### config.mk
export PLATFORM = ihp-sg13g2
export DESIGN_NAME = arb_rr_lowreq
export DESIGN_NICKNAME = d
export VERILOG_FILES = /design/src/rtl/arb_pkg.sv /design/src/rtl/arb_rr_pick.sv /design/src/rtl/arb_rr_lowreq.sv
export SDC_FILE = /design/constraint.sdc
export NUM_CORES = 1
export LEC_CHECK = 0
export BUFFER_PORTS_ARGS = -buffer_cell sg13g2_buf_4
export CORE_AREA = 18 18 81 84
export CTS_BUF_LIST = sg13g2_buf_2 sg13g2_buf_4 sg13g2_buf_8
export CTS_CLUSTER_SIZE = 5
export DETAILED_ROUTE_END_ITERATION = 16
export DIE_AREA = 0 0 99 102
export PLACE_DENSITY_LB_ADDON = 0.05
export SLEW_MARGIN = 20
export SYNTH_ARGS = -nofsm -noshare
export SYNTH_HDL_FRONTEND = slang
export SYNTH_SLANG_ARGS = --single-unit
### constraint.sdc
create_clock -name C -period 1.1 [get_ports C]
set_input_delay 0.22 -clock C [delete_from_list [all_inputs] [get_ports C]]
set_output_delay 0.22 -clock C [all_outputs]
set_load 0.05 [all_outputs]
### src/rtl/arb_pkg.sv
// Shared types and helpers for the active-low round-robin arbiter family.
// Holds the controller state enum, the index-width helper and the hold-counter width.
package arb_pkg;

    typedef enum logic [1:0] {
        IDLE  = 2'd0,
        GRANT = 2'd1,
        GAP   = 2'd2
    } arb_state_t;

    localparam int HOLD_CW = 16;

    function automatic int idx_w(input int n);
        return (n > 2) ? $clog2(n) : 1;
    endfunction

endpackage

### src/rtl/arb_rr_pick.sv
// Combinational rotate-priority selector: first set bit of req_mask at or after ptr, wrapping.
// Active-high mask in, valid plus index out; reusable by other arbiters.
module arb_rr_pick
    import arb_pkg::*;
#(
    parameter int N    = 4,
    parameter int IDXW = idx_w(N)
) (
    input  logic [N-1:0]    req_mask,
    input  logic [IDXW-1:0] ptr,
    output logic            valid,
    output logic [IDXW-1:0] idx
);

    // Scan N positions starting from ptr; the first hit wins.
    always_comb begin
        int  cand;
        logic hit;
        cand  = 0;
        hit   = 1'b0;
        valid = 1'b0;
        idx   = {IDXW{1'b0}};
        for (int i = 0; i < N; i++) begin
            cand  = (int'(ptr) + i) % N;
            hit   = !valid && req_mask[cand[IDXW-1:0]];
            idx   = hit ? cand[IDXW-1:0] : idx;
            valid = valid | hit;
        end
    end

endmodule

### src/rtl/arb_rr_lowreq.sv
// Round-robin arbiter with active-low requests/grants: grant, hold until release, one-cycle gap.
// Optional grant timeout with requester lockout is enabled by defining ARB_TIMEOUT_EN.
module arb_rr_lowreq
    import arb_pkg::*;
#(
    parameter int N        = 4,
    parameter int HOLD_MAX = 64
) (
    input  logic                C,
    input  logic                CLR_B,
    input  logic [N-1:0]        REQ_B,
    output logic [N-1:0]        GNT_B,
    output logic [idx_w(N)-1:0] GNT_IDX,
    output logic                BUSY_B,
    output logic                TOUT
);

    localparam int IDXW = idx_w(N);
    localparam logic [N-1:0] ALL_OFF = {N{1'b1}};

    if (N < 2 || N > 16 || HOLD_MAX < 1 || HOLD_MAX > 65535) begin : g_param_check
        $error("arb_rr_lowreq: N or HOLD_MAX outside legal range");
    end

    arb_state_t      state_r, state_s;
    logic [IDXW-1:0] ptr_r, ptr_s;
    logic [IDXW-1:0] idx_r, idx_s;
    logic [N-1:0]    gnt_b_r, gnt_b_s;
    logic            busy_b_r, busy_b_s;
    logic [N-1:0]    req_s;
    logic [N-1:0]    pick_mask_s;
    logic            pick_valid_s;
    logic [IDXW-1:0] pick_idx_s;
    logic            owner_req_s;
    logic [IDXW-1:0] ptr_next_s;

    function automatic logic [N-1:0] grant_vec(input logic [IDXW-1:0] i);
        return ~(N'(1'b1) << i);
    endfunction

    assign req_s       = ~REQ_B;
    assign owner_req_s = req_s[idx_r];
    assign ptr_next_s  = (idx_r == IDXW'(N - 1)) ? {IDXW{1'b0}} : idx_r + IDXW'(1);

`ifdef ARB_TIMEOUT_EN
    localparam logic [HOLD_CW-1:0] HOLD_LAST = HOLD_CW'(HOLD_MAX - 1);

    logic [HOLD_CW-1:0] cnt_r, cnt_s;
    logic [N-1:0]       lock_r, lock_s;
    logic               tout_r, tout_s;

    // Timed-out requesters stay out of the scan until they sample released.
    assign pick_mask_s = req_s & ~lock_r;
`else
    assign pick_mask_s = req_s;
`endif

    arb_rr_pick #(
        .N    (N),
        .IDXW (IDXW)
    ) u_pick (
        .req_mask (pick_mask_s),
        .ptr      (ptr_r),
        .valid    (pick_valid_s),
        .idx      (pick_idx_s)
    );

    // Next-state and next-output logic for the grant/hold/gap sequence.
    always_comb begin
        state_s  = state_r;
        ptr_s    = ptr_r;
        idx_s    = idx_r;
        gnt_b_s  = gnt_b_r;
        busy_b_s = busy_b_r;
`ifdef ARB_TIMEOUT_EN
        cnt_s    = cnt_r;
        tout_s   = 1'b0;
        lock_s   = lock_r & req_s;
`endif
        case (state_r)
            IDLE: begin
                if (pick_valid_s) begin
                    state_s  = GRANT;
                    idx_s    = pick_idx_s;
                    gnt_b_s  = grant_vec(pick_idx_s);
                    busy_b_s = 1'b0;
`ifdef ARB_TIMEOUT_EN
                    cnt_s    = {HOLD_CW{1'b0}};
`endif
                end else begin
                    gnt_b_s  = ALL_OFF;
                    busy_b_s = 1'b1;
                end
            end
            GRANT: begin
                if (!owner_req_s) begin
                    state_s  = GAP;
                    gnt_b_s  = ALL_OFF;
                    busy_b_s = 1'b1;
                    ptr_s    = ptr_next_s;
                end
`ifdef ARB_TIMEOUT_EN
                else if (cnt_r == HOLD_LAST) begin
                    state_s  = GAP;
                    gnt_b_s  = ALL_OFF;
                    busy_b_s = 1'b1;
                    ptr_s    = ptr_next_s;
                    tout_s   = 1'b1;
                    lock_s   = lock_s | ~grant_vec(idx_r);
                end
`endif
                else begin
                    busy_b_s = 1'b0;
`ifdef ARB_TIMEOUT_EN
                    cnt_s    = cnt_r + HOLD_CW'(1);
`endif
                end
            end
            GAP: begin
                state_s  = IDLE;
                gnt_b_s  = ALL_OFF;
                busy_b_s = 1'b1;
            end
            default: begin
                state_s  = IDLE;
                gnt_b_s  = ALL_OFF;
                busy_b_s = 1'b1;
            end
        endcase
    end

    // State and registered outputs; reset drops any grant immediately.
    always_ff @(posedge C or negedge CLR_B) begin
        if (!CLR_B) begin
            state_r  <= IDLE;
            ptr_r    <= {IDXW{1'b0}};
            idx_r    <= {IDXW{1'b0}};
            gnt_b_r  <= ALL_OFF;
            busy_b_r <= 1'b1;
`ifdef ARB_TIMEOUT_EN
            cnt_r    <= {HOLD_CW{1'b0}};
            lock_r   <= {N{1'b0}};
            tout_r   <= 1'b0;
`endif
        end else begin
            state_r  <= state_s;
            ptr_r    <= ptr_s;
            idx_r    <= idx_s;
            gnt_b_r  <= gnt_b_s;
            busy_b_r <= busy_b_s;
`ifdef ARB_TIMEOUT_EN
            cnt_r    <= cnt_s;
            lock_r   <= lock_s;
            tout_r   <= tout_s;
`endif
        end
    end

    assign GNT_B   = gnt_b_r;
    assign GNT_IDX = idx_r;
    assign BUSY_B  = busy_b_r;
`ifdef ARB_TIMEOUT_EN
    assign TOUT    = tout_r;
`else
    assign TOUT    = 1'b0;
`endif

endmodule

## Word-level counts from Yosys, hierarchy flattened

Cells that the tools add are included.

| operators by class | value |
|---|---|
| shift operators | 1 |
| muxes and demuxes | 24 |
| bitwise operators | 6 |
| magnitude comparators | 5 |
| reduce and logical (&&, ||, !) cells | 10 |
| eq/ne operators | 4 |
| add/subtract/negate cells | 4 |

Operators by type and width:

| operator | number |
|---|---|
| < comparator 2 x 3 -> 1 bit, second input constant | 5 |
| two-way mux 2 bit | 7 |
| binary-select mux 1 bit (select 2 bit) | 5 |
| two-way mux 4 bit | 2 |
| NOT 4 bit | 2 |
| one-hot mux 4 bit (2 select lines) | 1 |
| two-way mux 1 bit | 7 |
| AND reduction 2 bit | 3 |
| adder 2 x 1 -> 2 bit, second input constant | 2 |
| adder 2 bit, second input constant | 2 |
| != test 2 bit, second input constant | 2 |
| one-hot mux 2 bit (2 select lines) | 1 |
| << shifter 1 x 2 -> 4 bit, first input constant | 1 |
| logical AND 1 bit | 3 |
| zero test 1 bit | 3 |
| bitwise OR 1 bit | 3 |
| equality test 2 x 1 -> 1 bit, second input constant | 1 |
| equality test 2 bit, second input constant | 1 |
| zero test 2 bit | 1 |
| one-hot mux 1 bit (2 select lines) | 1 |
| NOT 1 bit | 1 |

| storage, ports and cells | value |
|---|---|
| output and inout port bits | 8 |
| flip-flop bits (word level) | 11 |
| input port bits | 6 |
| word-level logic and storage cells | 59 |

## Longest topological paths before layout

Gate-level depths: netlist (run 1).

| depth | value |
|---|---|
| depth in word-level cells | 16 |
| depth in mapped cells | 4 |

## Hierarchy

Synthesis (run 1) repeated with hierarchy kept, for this count alone.

| unflattened totals | value |
|---|---|
| cell total of the unflattened synthesis | 71 |
| area total of the unflattened synthesis | 1097.7 um2 |

Modules (own cells, without submodules):

| module | cells an instance | instances | sequential area each (um2) | area an instance (um2) |
|---|---|---|---|---|
| arb_rr_lowreq | 57 | 1 | 538.9 | 961.6 |
| arb_rr_pick | 14 | 1 | 0.0 | 136.1 |

## Worst setup path after synthesis (run 1)

OpenSTA, ideal clock, no wires.

| timing | value |
|---|---|
| path type | flip-flop to flip-flop |
| start | reg idx_r[0], in the netlist GNT_IDX[0] |
| end | reg gnt_b_r[3], in the netlist GNT_B[3] |
| path buffers | 0 |
| path slack | 17 ps |
| period minus slack after synthesis | 1083 ps |
| data arrival time | 965 ps |
| stages on the path, launching flop included | 5 |
| setup time | 118 ps |
| cell sequence | dfrbpq_1 mux4_1 nor2b_1 and2_1 a21o_1 |

| on the way | value |
|---|---|
| cells in the longest elaborated chain, start to end | 3 |

RTL lines:

| item | line | source |
|---|---|---|
| from (decl) | arb_rr_lowreq.sv:27 | `logic [IDXW-1:0] idx_r, idx_s;` |
| from (signal assigned) | arb_rr_lowreq.sv:137 | `idx_r <= {IDXW{1'b0}};` |
| from (signal assigned) | arb_rr_lowreq.sv:148 | `idx_r <= idx_s;` |
| binary-select mux 1 bit (select 2 bit) | arb_rr_lowreq.sv:42 | `assign owner_req_s = req_s[idx_r];` |
| two-way mux 1 bit (implied by the code) | arb_rr_lowreq.sv:42 |  |
| != test 2 bit (no source line) | -- |  |
| to (signal assigned) | arb_rr_lowreq.sv:149 | `gnt_b_r <= gnt_b_s;` |
| to (decl) | arb_rr_lowreq.sv:28 | `logic [N-1:0] gnt_b_r, gnt_b_s;` |

No other way between the ends. The select of a mux whose other input is x is not followed.
A chain may end at the register's enable or synchronous reset.

## Worst setup path after layout (run 1)

Ends and elaborated chain as after synthesis.

==> flow_summary.toml, run 1 <==
[placement]
placed_cells = 81
portBuffers = 12
place.gp.congestion = 0.4594
dpl.hpwl_um = 1641

[clocking]
post-cts-setup-buffers = 0
cts_buffer_depth = 2
clock_latency_ns = 0.16
cts_resized = 0
cts_tree = "done"
cts_max_level = 1
root_buffer = "buf_2"
cts_num_sinks = 11
cts_made_buffers = 3
clk_transition_reported_paths_ns = 0.07
cts_hold_buf = 0

[timing]
whs_ns = 0.2375
fin_skew_ns = 0.001704
slew_headroom = 0.9441
hold_violations = 0
final.setup.tns_ns = 0
drv_fanout = 0
fmax_mhz = 1063
period_needed_ns = 0.9406
final-setup-viol-count = 0
tightest_slew_ns = 0.1400
maxSlewViolCount = 0
grt_setup_unrepaired = "no"
min_period_over_period = 0.8551

[grt]
gr-total-overflow = 0
grt_pass1_wl_um = 3225
antenna_found_initial = 0
grt_usage = 0.03129
grt_pass1_vias = 496
grt_max_degree = 9

[yosys]
syn-cell-area_um2 = 1060
ys_types = 21
synth_nets = 71
syn_area_per_cell_um2 = 16.30
netlist_instances = 65
yosys_warnings = 1
ys_ff_latch = 11
ys_seq_area_frac = 0.5086

[detailed_routing]
num_vias = 466
drt-total-wl_um = 1999
dr.pass1.iters = 4
wl_per_cell_um = 23.52
drt_iter0_markers = 48
drcViolationCount = 0
routed_via_density = 5.482
ant_nets = 0

[layout]
diodes = 0
drive_gt1_frac = 0.2353
nets = 92
layout_commonest_cell = "buf_4"
post-route-util = 0.3240
layout_common_cells = "buf_4, dfrbpq_1, inv_1"
final_cells = 85
area_growth_pct = 22.60

[floorplan]
die_h_um = 102
core-area_um2 = 4010
n_tap_cell = 0
start_util = 0.2643
chipWidth_um = 99
dieArea_um2 = 10100
io_pins = 14
row_count = 17

[critical_path]
cp_data_required_time_ns = 1.15
rrSetupSlack_ns = 0.16
cp-end-kind = "flip-flop"
criticalPathCategory = "flip-flop to flip-flop"
cp.arrival_ns = 0.99
critPathLaunchType = "flip-flop"
reg2reg_to = "GNT_B[3]$_DFFE_PN1P_"
reg2regPathDepth = 5
r2r-start = "GNT_IDX[0]$_DFFE_PN0P_"
cp_max_fo = 5

[job]
cap_violations = 0

[run_status]
status = "finished, final reports clean"

[power_and_ir_drop]
total_power_w = 0.001855
powerDensity_nw_per_um2 = 1428
leakagePower_nw = 171.9
irDropWorstVdd_uv = 7799

[worst_hold_path]
hp-class = "input port to async pin"
layout make-up:
class,count,area [um2]
Sequential cell,11,538.9
Tie cell,1,7.258
Multi-Input combinational cell,45,468.1
Clock buffer,3,27.22
Clock inverter,1,5.443
Timing Repair Buffer,17,214.1
Inverter,7,38.10
Fill cell,283,2711
metal layers:
metal	wire, um	GRT usage	part of all wire
Metal5	0	0	0
Metal4	44	0	0.022
Metal2	1023	0.07428	0.51
Metal3	930	0.05277	0.47
per-stage QoR:
stage / worst slack, ns / cell area [um2]
after global placement: 0.1159 / 1266
after floorplan: 0.01710 / 1060
after detailed placement: 0.1372 / 1266
after CTS: 0.1255 / 1299
final: 0.1594 / 1299
after global routing: 0.05405 / 1299
cells by family (layout without fill, tap and decap cells):
logic type / after synthesis / count (layout) / synth area share
flip-flops: 11 / 11 / 0.5086
other: 1 / 1 / 0.006849
multiplexers: 2 / 2 / 0.05479
AO/OA/AOI/OAI: 15 / 15 / 0.1473
XOR/XNOR: 1 / 1 / 0.01370
AND/OR/NAND/NOR: 27 / 27 / 0.2260
buffers and inverters: 8 / 28 / 0.04281
flip-flops by register name, indices dropped and copies added (netlist names):
name / count
GNT_IDX: 2
BUSY_B: 1
ptr_r: 2
state_r: 2
GNT_B: 4
how the worst max path moves through the flow:
stage,start,end,slack (ns),cells past startpoint
finish,GNT_IDX[0]$_DFFE_PN0P_,GNT_B[3]$_DFFE_PN1P_,0.16,5
detailed placement,REQ_B[0],GNT_B[3]$_DFFE_PN1P_,0.14,6
CTS,GNT_IDX[0]$_DFFE_PN0P_,GNT_B[3]$_DFFE_PN1P_,0.13,5
floorplan,GNT_IDX[0]$_DFFE_PN0P_,GNT_B[3]$_DFFE_PN1P_,0.02,4
global route,GNT_IDX[0]$_DFFE_PN0P_,GNT_B[3]$_DFFE_PN1P_,0.05,5
global placement,REQ_B[1],GNT_B[3]$_DFFE_PN1P_,0.12,5
synthesized netlist by cell type:
library cell | n | share of area
inv_1 | 7 | 0.036
o21ai_1 | 6 | 0.051
a21oi_1 | 4 | 0.034
xor2_1 | 1 | 0.014
mux2_2 | 1 | 0.019
nor2b_1 | 3 | 0.026
dfrbpq_1 | 11 | 0.51
buf_1 | 1 | 0.0068
a21o_1 | 4 | 0.048
nand2b_1 | 2 | 0.017
nor3_1 | 2 | 0.017
nor2_1 | 3 | 0.021
or2_1 | 3 | 0.026
and2_1 | 3 | 0.026
mux4_1 | 1 | 0.036
a221oi_1 | 1 | 0.014
nand2_1 | 7 | 0.048
nand2b_2 | 2 | 0.027
nand4_1 | 1 | 0.010
tielo | 1 | 0.0068
nand3_1 | 1 | 0.0086
critical path, stage by stage (launching register included):
cell and delay [ns]:
dfrbpq_1 0.23, mux4_1 0.25, nor2b_1 0.07, buf_2 0.11, and2_1 0.09, a21o_1 0.07
where the power goes:
group	switching [W]	total, W	internal (W)
logic	0.000451	0.000813	0.000362
clock network	0.0000841	0.000142	0.0000573
registers	0.0000946	0.000901	0.000806
Power figures use the tool's default switching activity.
==> run 2: changes to the inputs <==
--- a/config.mk
+++ b/config.mk
@@ -5,7 +5,7 @@
 export SDC_FILE = /design/constraint.sdc
 export NUM_CORES = 1
 export LEC_CHECK = 0
-export BUFFER_PORTS_ARGS = -buffer_cell sg13g2_buf_4
+export BUFFER_PORTS_ARGS = -buffer_cell sg13g2_buf_2
 export CORE_AREA = 18 18 81 84
 export CTS_BUF_LIST = sg13g2_buf_2 sg13g2_buf_4 sg13g2_buf_8
 export CTS_CLUSTER_SIZE = 5
==> run 2 against run 1 <==
Net effect: sequential cell count did not move; largest power group unchanged; highest routed layer is now Metal3; combinational power decreased by 10%; final cell count decreased by 2.4%; non-clock buffer count is 2 lower; via count fell by 3.4%.
==> flow_summary.toml, run 2 (synthesized netlist as in run 1, its figures left out) <==
[power_and_ir_drop]
power.internal_w = 0.001159
seqPwrFrac = 0.510
p_sw_w = 0.0006125
irDropWorstVdd_uv = 8848
total_power_w = 0.001771
p_comb_frac = 0.411
powerDensity_nw_per_um2 = 1457
leakagePower_nw = 176.0
p_sw_frac = 0.3458
p_clk_frac = 0.079

[layout]
drive_gt1_frac = 0.2169
area_growth_pct = 14.73
nets = 90
nFillCells = 289
diodes = 0
layout_commonest_cell = "buf_2"
layout_common_cells = "buf_2, dfrbpq_1, inv_1"
largest_reg_flops = 4
multi_input_area_um2 = 468.1
seqCellArea_um2 = 538.9

[clocking]
cts_tree = "done"
cts_num_sinks = 11
root_buffer = "buf_2"
cts_hold_buf = 0
clock_latency_ns = 0.17
cts_buffer_depth = 2
cts_max_level = 1
post-cts-setup-buffers = 0
cts_resized = 0
clk_transition_reported_paths_ns = 0.07
cts_made_buffers = 3

[floorplan]
io_pins = 14
die_h_um = 102
dieArea_um2 = 10100
core-area_um2 = 4010
start_util = 0.2643
n_tap_cell = 0
chipWidth_um = 99
row_count = 17

[critical_path]
reg2reg_to = "GNT_B[3]$_DFFE_PN1P_"
cp_max_fo = 5
cp-end-kind = "flip-flop"
criticalPathCategory = "flip-flop to flip-flop"
setup.worst_path.start = "GNT_IDX[0]$_DFFE_PN0P_"
worstSetupEndpoint = "GNT_B[3]$_DFFE_PN1P_"
cp.arrival_ns = 1.04
rrSetupSlack_ns = 0.12
r2r-start = "GNT_IDX[0]$_DFFE_PN0P_"
reg2regPathDepth = 4
critPathLaunchType = "flip-flop"
cp_data_required_time_ns = 1.16

[detailed_routing]
dr.pass1.iters = 3
num_vias = 450
drcViolationCount = 0
routed_via_density = 5.422
wl_per_cell_um = 22.94
ant_nets = 0
drt-total-wl_um = 1904
drt_iter0_markers = 30

[run_status]
status = "finished, final reports clean"

[timing]
fin_skew_ns = 0.01073
fmax_mhz = 1025
slew_headroom = 0.9293
final-setup-viol-count = 0
min_period_over_period = 0.8867
final.setup.tns_ns = 0
period_needed_ns = 0.9754
hold_violations = 0
maxSlewViolCount = 0
drv_fanout = 0
tightest_slew_ns = 0.1773
grt_setup_unrepaired = "no"

[grt]
grt_usage = 0.03129
grt_pass1_wl_um = 3261
antenna_found_initial = 0
grt_max_degree = 8
grt_pass1_vias = 496
gr-total-overflow = 0

[worst_hold_path]
hp-class = "input port to async pin"

[job]
cap_violations = 0

[placement]
place.gp.congestion = 0.4610
dpl.hpwl_um = 1549
portBuffers = 12
[run 2: critical path: stages, from the launching register on]
cell and delay (ns):
dfrbpq_1 0.24, mux4_1 0.27, nor2b_1 0.16, and2_1 0.13
a21o_1 0.06
[run 2: layout make-up]
cell class,count,area share
Inverter,7,0.03134
Tie cell,1,0.005970
Clock buffer,3,0.02239
Timing Repair Buffer,15,0.1075
Sequential cell,11,0.4433
Multi-Input combinational cell,45,0.3851
Clock inverter,1,0.004478
[run 2: per-stage QoR]
stage	cells	hold slack (ns)	area, um2	utilization	worst slack, ns
floorplan	65	0.2625	1060	-	0.01710
global route	83	0.2823	1216	0.3032	0.02589
CTS	83	0.2905	1216	0.3032	0.1016
detailed placement	79	0.2759	1183	0.2950	0.08933
finish	83	0.2877	1216	0.3032	0.1246
global placement	79	0.2852	1183	0.2950	0.09513
[run 2: power groups by stage]
stage / registers [W] / clock network [W] / logic, W
2_1_floorplan: 0.000950 / 0 / 0.000494
5_1_grt: 0.000925 / 0.000161 / 0.000819
4_1_cts: 0.000908 / 0.000141 / 0.000746
6_report: 0.000904 / 0.000140 / 0.000728
3_5_place_dp: 0.000918 / 0 / 0.000741
3_3_place_gp: 0.000923 / 0 / 0.000750
[run 2: worst min path at each step]
| stage | from | end | slack (ns) |
|---|---|---|---|
| 2_1_floorplan | GNT_B[0]$_DFFE_PN1P_ | GNT_B[0]$_DFFE_PN1P_ | 0.26 |
| 3_3_place_gp | GNT_B[2]$_DFFE_PN1P_ | GNT_B[2]$_DFFE_PN1P_ | 0.29 |
| 3_5_place_dp | GNT_B[2]$_DFFE_PN1P_ | GNT_B[2]$_DFFE_PN1P_ | 0.28 |
| 4_1_cts | CLR_B | ptr_r[0]$_DFFE_PN0P_ | 0.29 |
| 5_1_grt | CLR_B | GNT_B[3]$_DFFE_PN1P_ | 0.28 |
| 6_report | CLR_B | GNT_B[3]$_DFFE_PN1P_ | 0.29 |
[run 2: metal layers]
layer | vias to the layer above | GRT usage | routed length, um
Metal1 | 258 | - | -
Metal2 | 192 | 0.07851 | 1114
Metal5 | - | 0 | 0
Metal4 | 0 | 0 | 0
Metal3 | 0 | 0.04942 | 790
==> run 3: changes to the inputs <==
--- a/config.mk
+++ b/config.mk
@@ -12,6 +12,7 @@
 export DETAILED_ROUTE_END_ITERATION = 16
 export DIE_AREA = 0 0 99 102
 export PLACE_DENSITY_LB_ADDON = 0.05
+export REMOVE_ABC_BUFFERS = 1
 export SLEW_MARGIN = 20
 export SYNTH_ARGS = -nofsm -noshare
 export SYNTH_HDL_FRONTEND = slang
==> run 3 against run 2 <==
Net effect: worst setup slack gained 0.013 ns; die area is the same; via count grew 3.8%; largest cell class unchanged; clock skew shrank 0.0065 ns; routed wire length shrank 1.4%; sequential share of layout area is the same; hold slack lost 0.00084 ns; critical endpoint unchanged; final area is the same.
==> flow_summary.toml, run 3 (synthesized netlist as in run 1, its figures left out) <==
[run_status]
status = "finished, final reports clean"

[layout]
area_growth_pct = 14.73
diodes = 0
layout_commonest_cell = "buf_2"
largest_reg_flops = 4
layout_common_cells = "buf_2, dfrbpq_1, inv_1"
nets = 90
drive_gt1_frac = 0.2169

[power_and_ir_drop]
irDropWorstVdd_uv = 5553
power.internal_w = 0.001159
p_sw_w = 0.0006103
leakagePower_nw = 178.0
seqPwrFrac = 0.509
p_clk_frac = 0.079
p_sw_frac = 0.3449
powerDensity_nw_per_um2 = 1455
p_comb_frac = 0.412

[critical_path]
slowest_stage = "mux4_1"
cp_data_required_time_ns = 1.15
cp_max_fo = 5
crit_path_max_incr_delay_ns = 0.27
crit_family = "simple AND/OR/NAND/NOR gates"
cp.arrival_ns = 1.01
cp-end-kind = "flip-flop"
crit_chain = "mux4_1 -> nor2b_1 -> and2_1 -> a21o_1"
criticalPathCategory = "flip-flop to flip-flop"
critPathLaunchType = "flip-flop"
crit_buf_inv = 0

[floorplan]
core-area_um2 = 4010
row_count = 17
dieArea_um2 = 10100
n_tap_cell = 0
start_util = 0.2643
io_pins = 14
chipWidth_um = 99
die_h_um = 102

[clocking]
cts_max_level = 1
clock_latency_ns = 0.17
cts_made_buffers = 3
cts_tree = "done"
clk_transition_reported_paths_ns = 0.07
cts_resized = 0
cts_num_sinks = 11
cts_hold_buf = 0
root_buffer = "buf_2"
cts_buffer_depth = 2
post-cts-setup-buffers = 0

[timing]
fin_skew_ns = 0.004226
tightest_slew_ns = 0.1756
slew_headroom = 0.9300
whs_ns = 0.2869
grt_setup_unrepaired = "no"
final.setup.tns_ns = 0
period_needed_ns = 0.9622
setup_ws_ns = 0.1378
min_period_over_period = 0.8747
drv_fanout = 0
fmax_mhz = 1039
final-setup-viol-count = 0
hold_violations = 0
maxSlewViolCount = 0

[detailed_routing]
dr.pass1.iters = 4
routed_via_density = 5.627
drt_iter0_markers = 28
num_vias = 467
drcViolationCount = 0
ant_nets = 0
wl_per_cell_um = 22.61
drt-total-wl_um = 1877

[placement]
place_ws_ns = 0.1021
dpl.hpwl_um = 1522
portBuffers = 12
place.gp.congestion = 0.4607

[grt]
grt_usage = 0.03025
antenna_found_initial = 0
grt_pass1_wl_um = 3124
grt_pass1_vias = 495
grt_max_degree = 8
gr-total-overflow = 0

[job]
cap_violations = 0

[worst_hold_path]
hp-class = "input port to async pin"
## run 3: area by class of cell
cell class	count	area [um2]
Clock buffer	3	27.22
Timing Repair Buffer	15	130.6
Fill cell	278	2794
Inverter	7	38.10
Multi-Input combinational cell	45	468.1
Clock inverter	1	5.443
Sequential cell	11	538.9
Tie cell	1	7.258
## run 3: metal layers
layer   GRT usage  wire [um]
Metal2    0.07804       1067
Metal5          0          0
Metal4          0         15
Metal3    0.04608        794
## run 3: power groups by stage
stage / clock network, W / logic [W] / registers [W]
after floorplan: 0 / 0.000494 / 0.000950
after global placement: 0 / 0.000749 / 0.000923
after detailed placement: 0 / 0.000739 / 0.000917
after CTS: 0.000148 / 0.000741 / 0.000906
after global routing: 0.000165 / 0.000814 / 0.000923
final: 0.000140 / 0.000729 / 0.000901
## run 3: worst paths after layout
check,from,endpoint,slack [ns],depth (start not counted)
max reg2reg,GNT_IDX[0]$_DFFE_PN0P_,GNT_B[3]$_DFFE_PN1P_,0.14,4
min reg2reg,GNT_B[2]$_DFFE_PN1P_,GNT_B[2]$_DFFE_PN1P_,0.29,2
max,GNT_IDX[0]$_DFFE_PN0P_,GNT_B[3]$_DFFE_PN1P_,0.14,4
min,CLR_B,state_r[1]$_DFFE_PN0P_,0.29,1
max in group asynchronous,CLR_B,BUSY_B$_DFF_PN1_,0.60,2
min in group C,GNT_B[2]$_DFFE_PN1P_,GNT_B[2]$_DFFE_PN1P_,0.29,2
## run 3: metrics by stage
| step | util | total power (W) | std cells | cell area (um2) |
|---|---|---|---|---|
| after floorplan | - | 0.001444 | 64 | 1052 |
| after global placement | 0.2950 | 0.001672 | 79 | 1183 |
| after detailed placement | 0.2950 | 0.001657 | 79 | 1183 |
| after CTS | 0.3032 | 0.001795 | 83 | 1216 |
| after global routing | 0.3032 | 0.001902 | 83 | 1216 |
| final | 0.3032 | 0.001769 | 83 | 1216 |
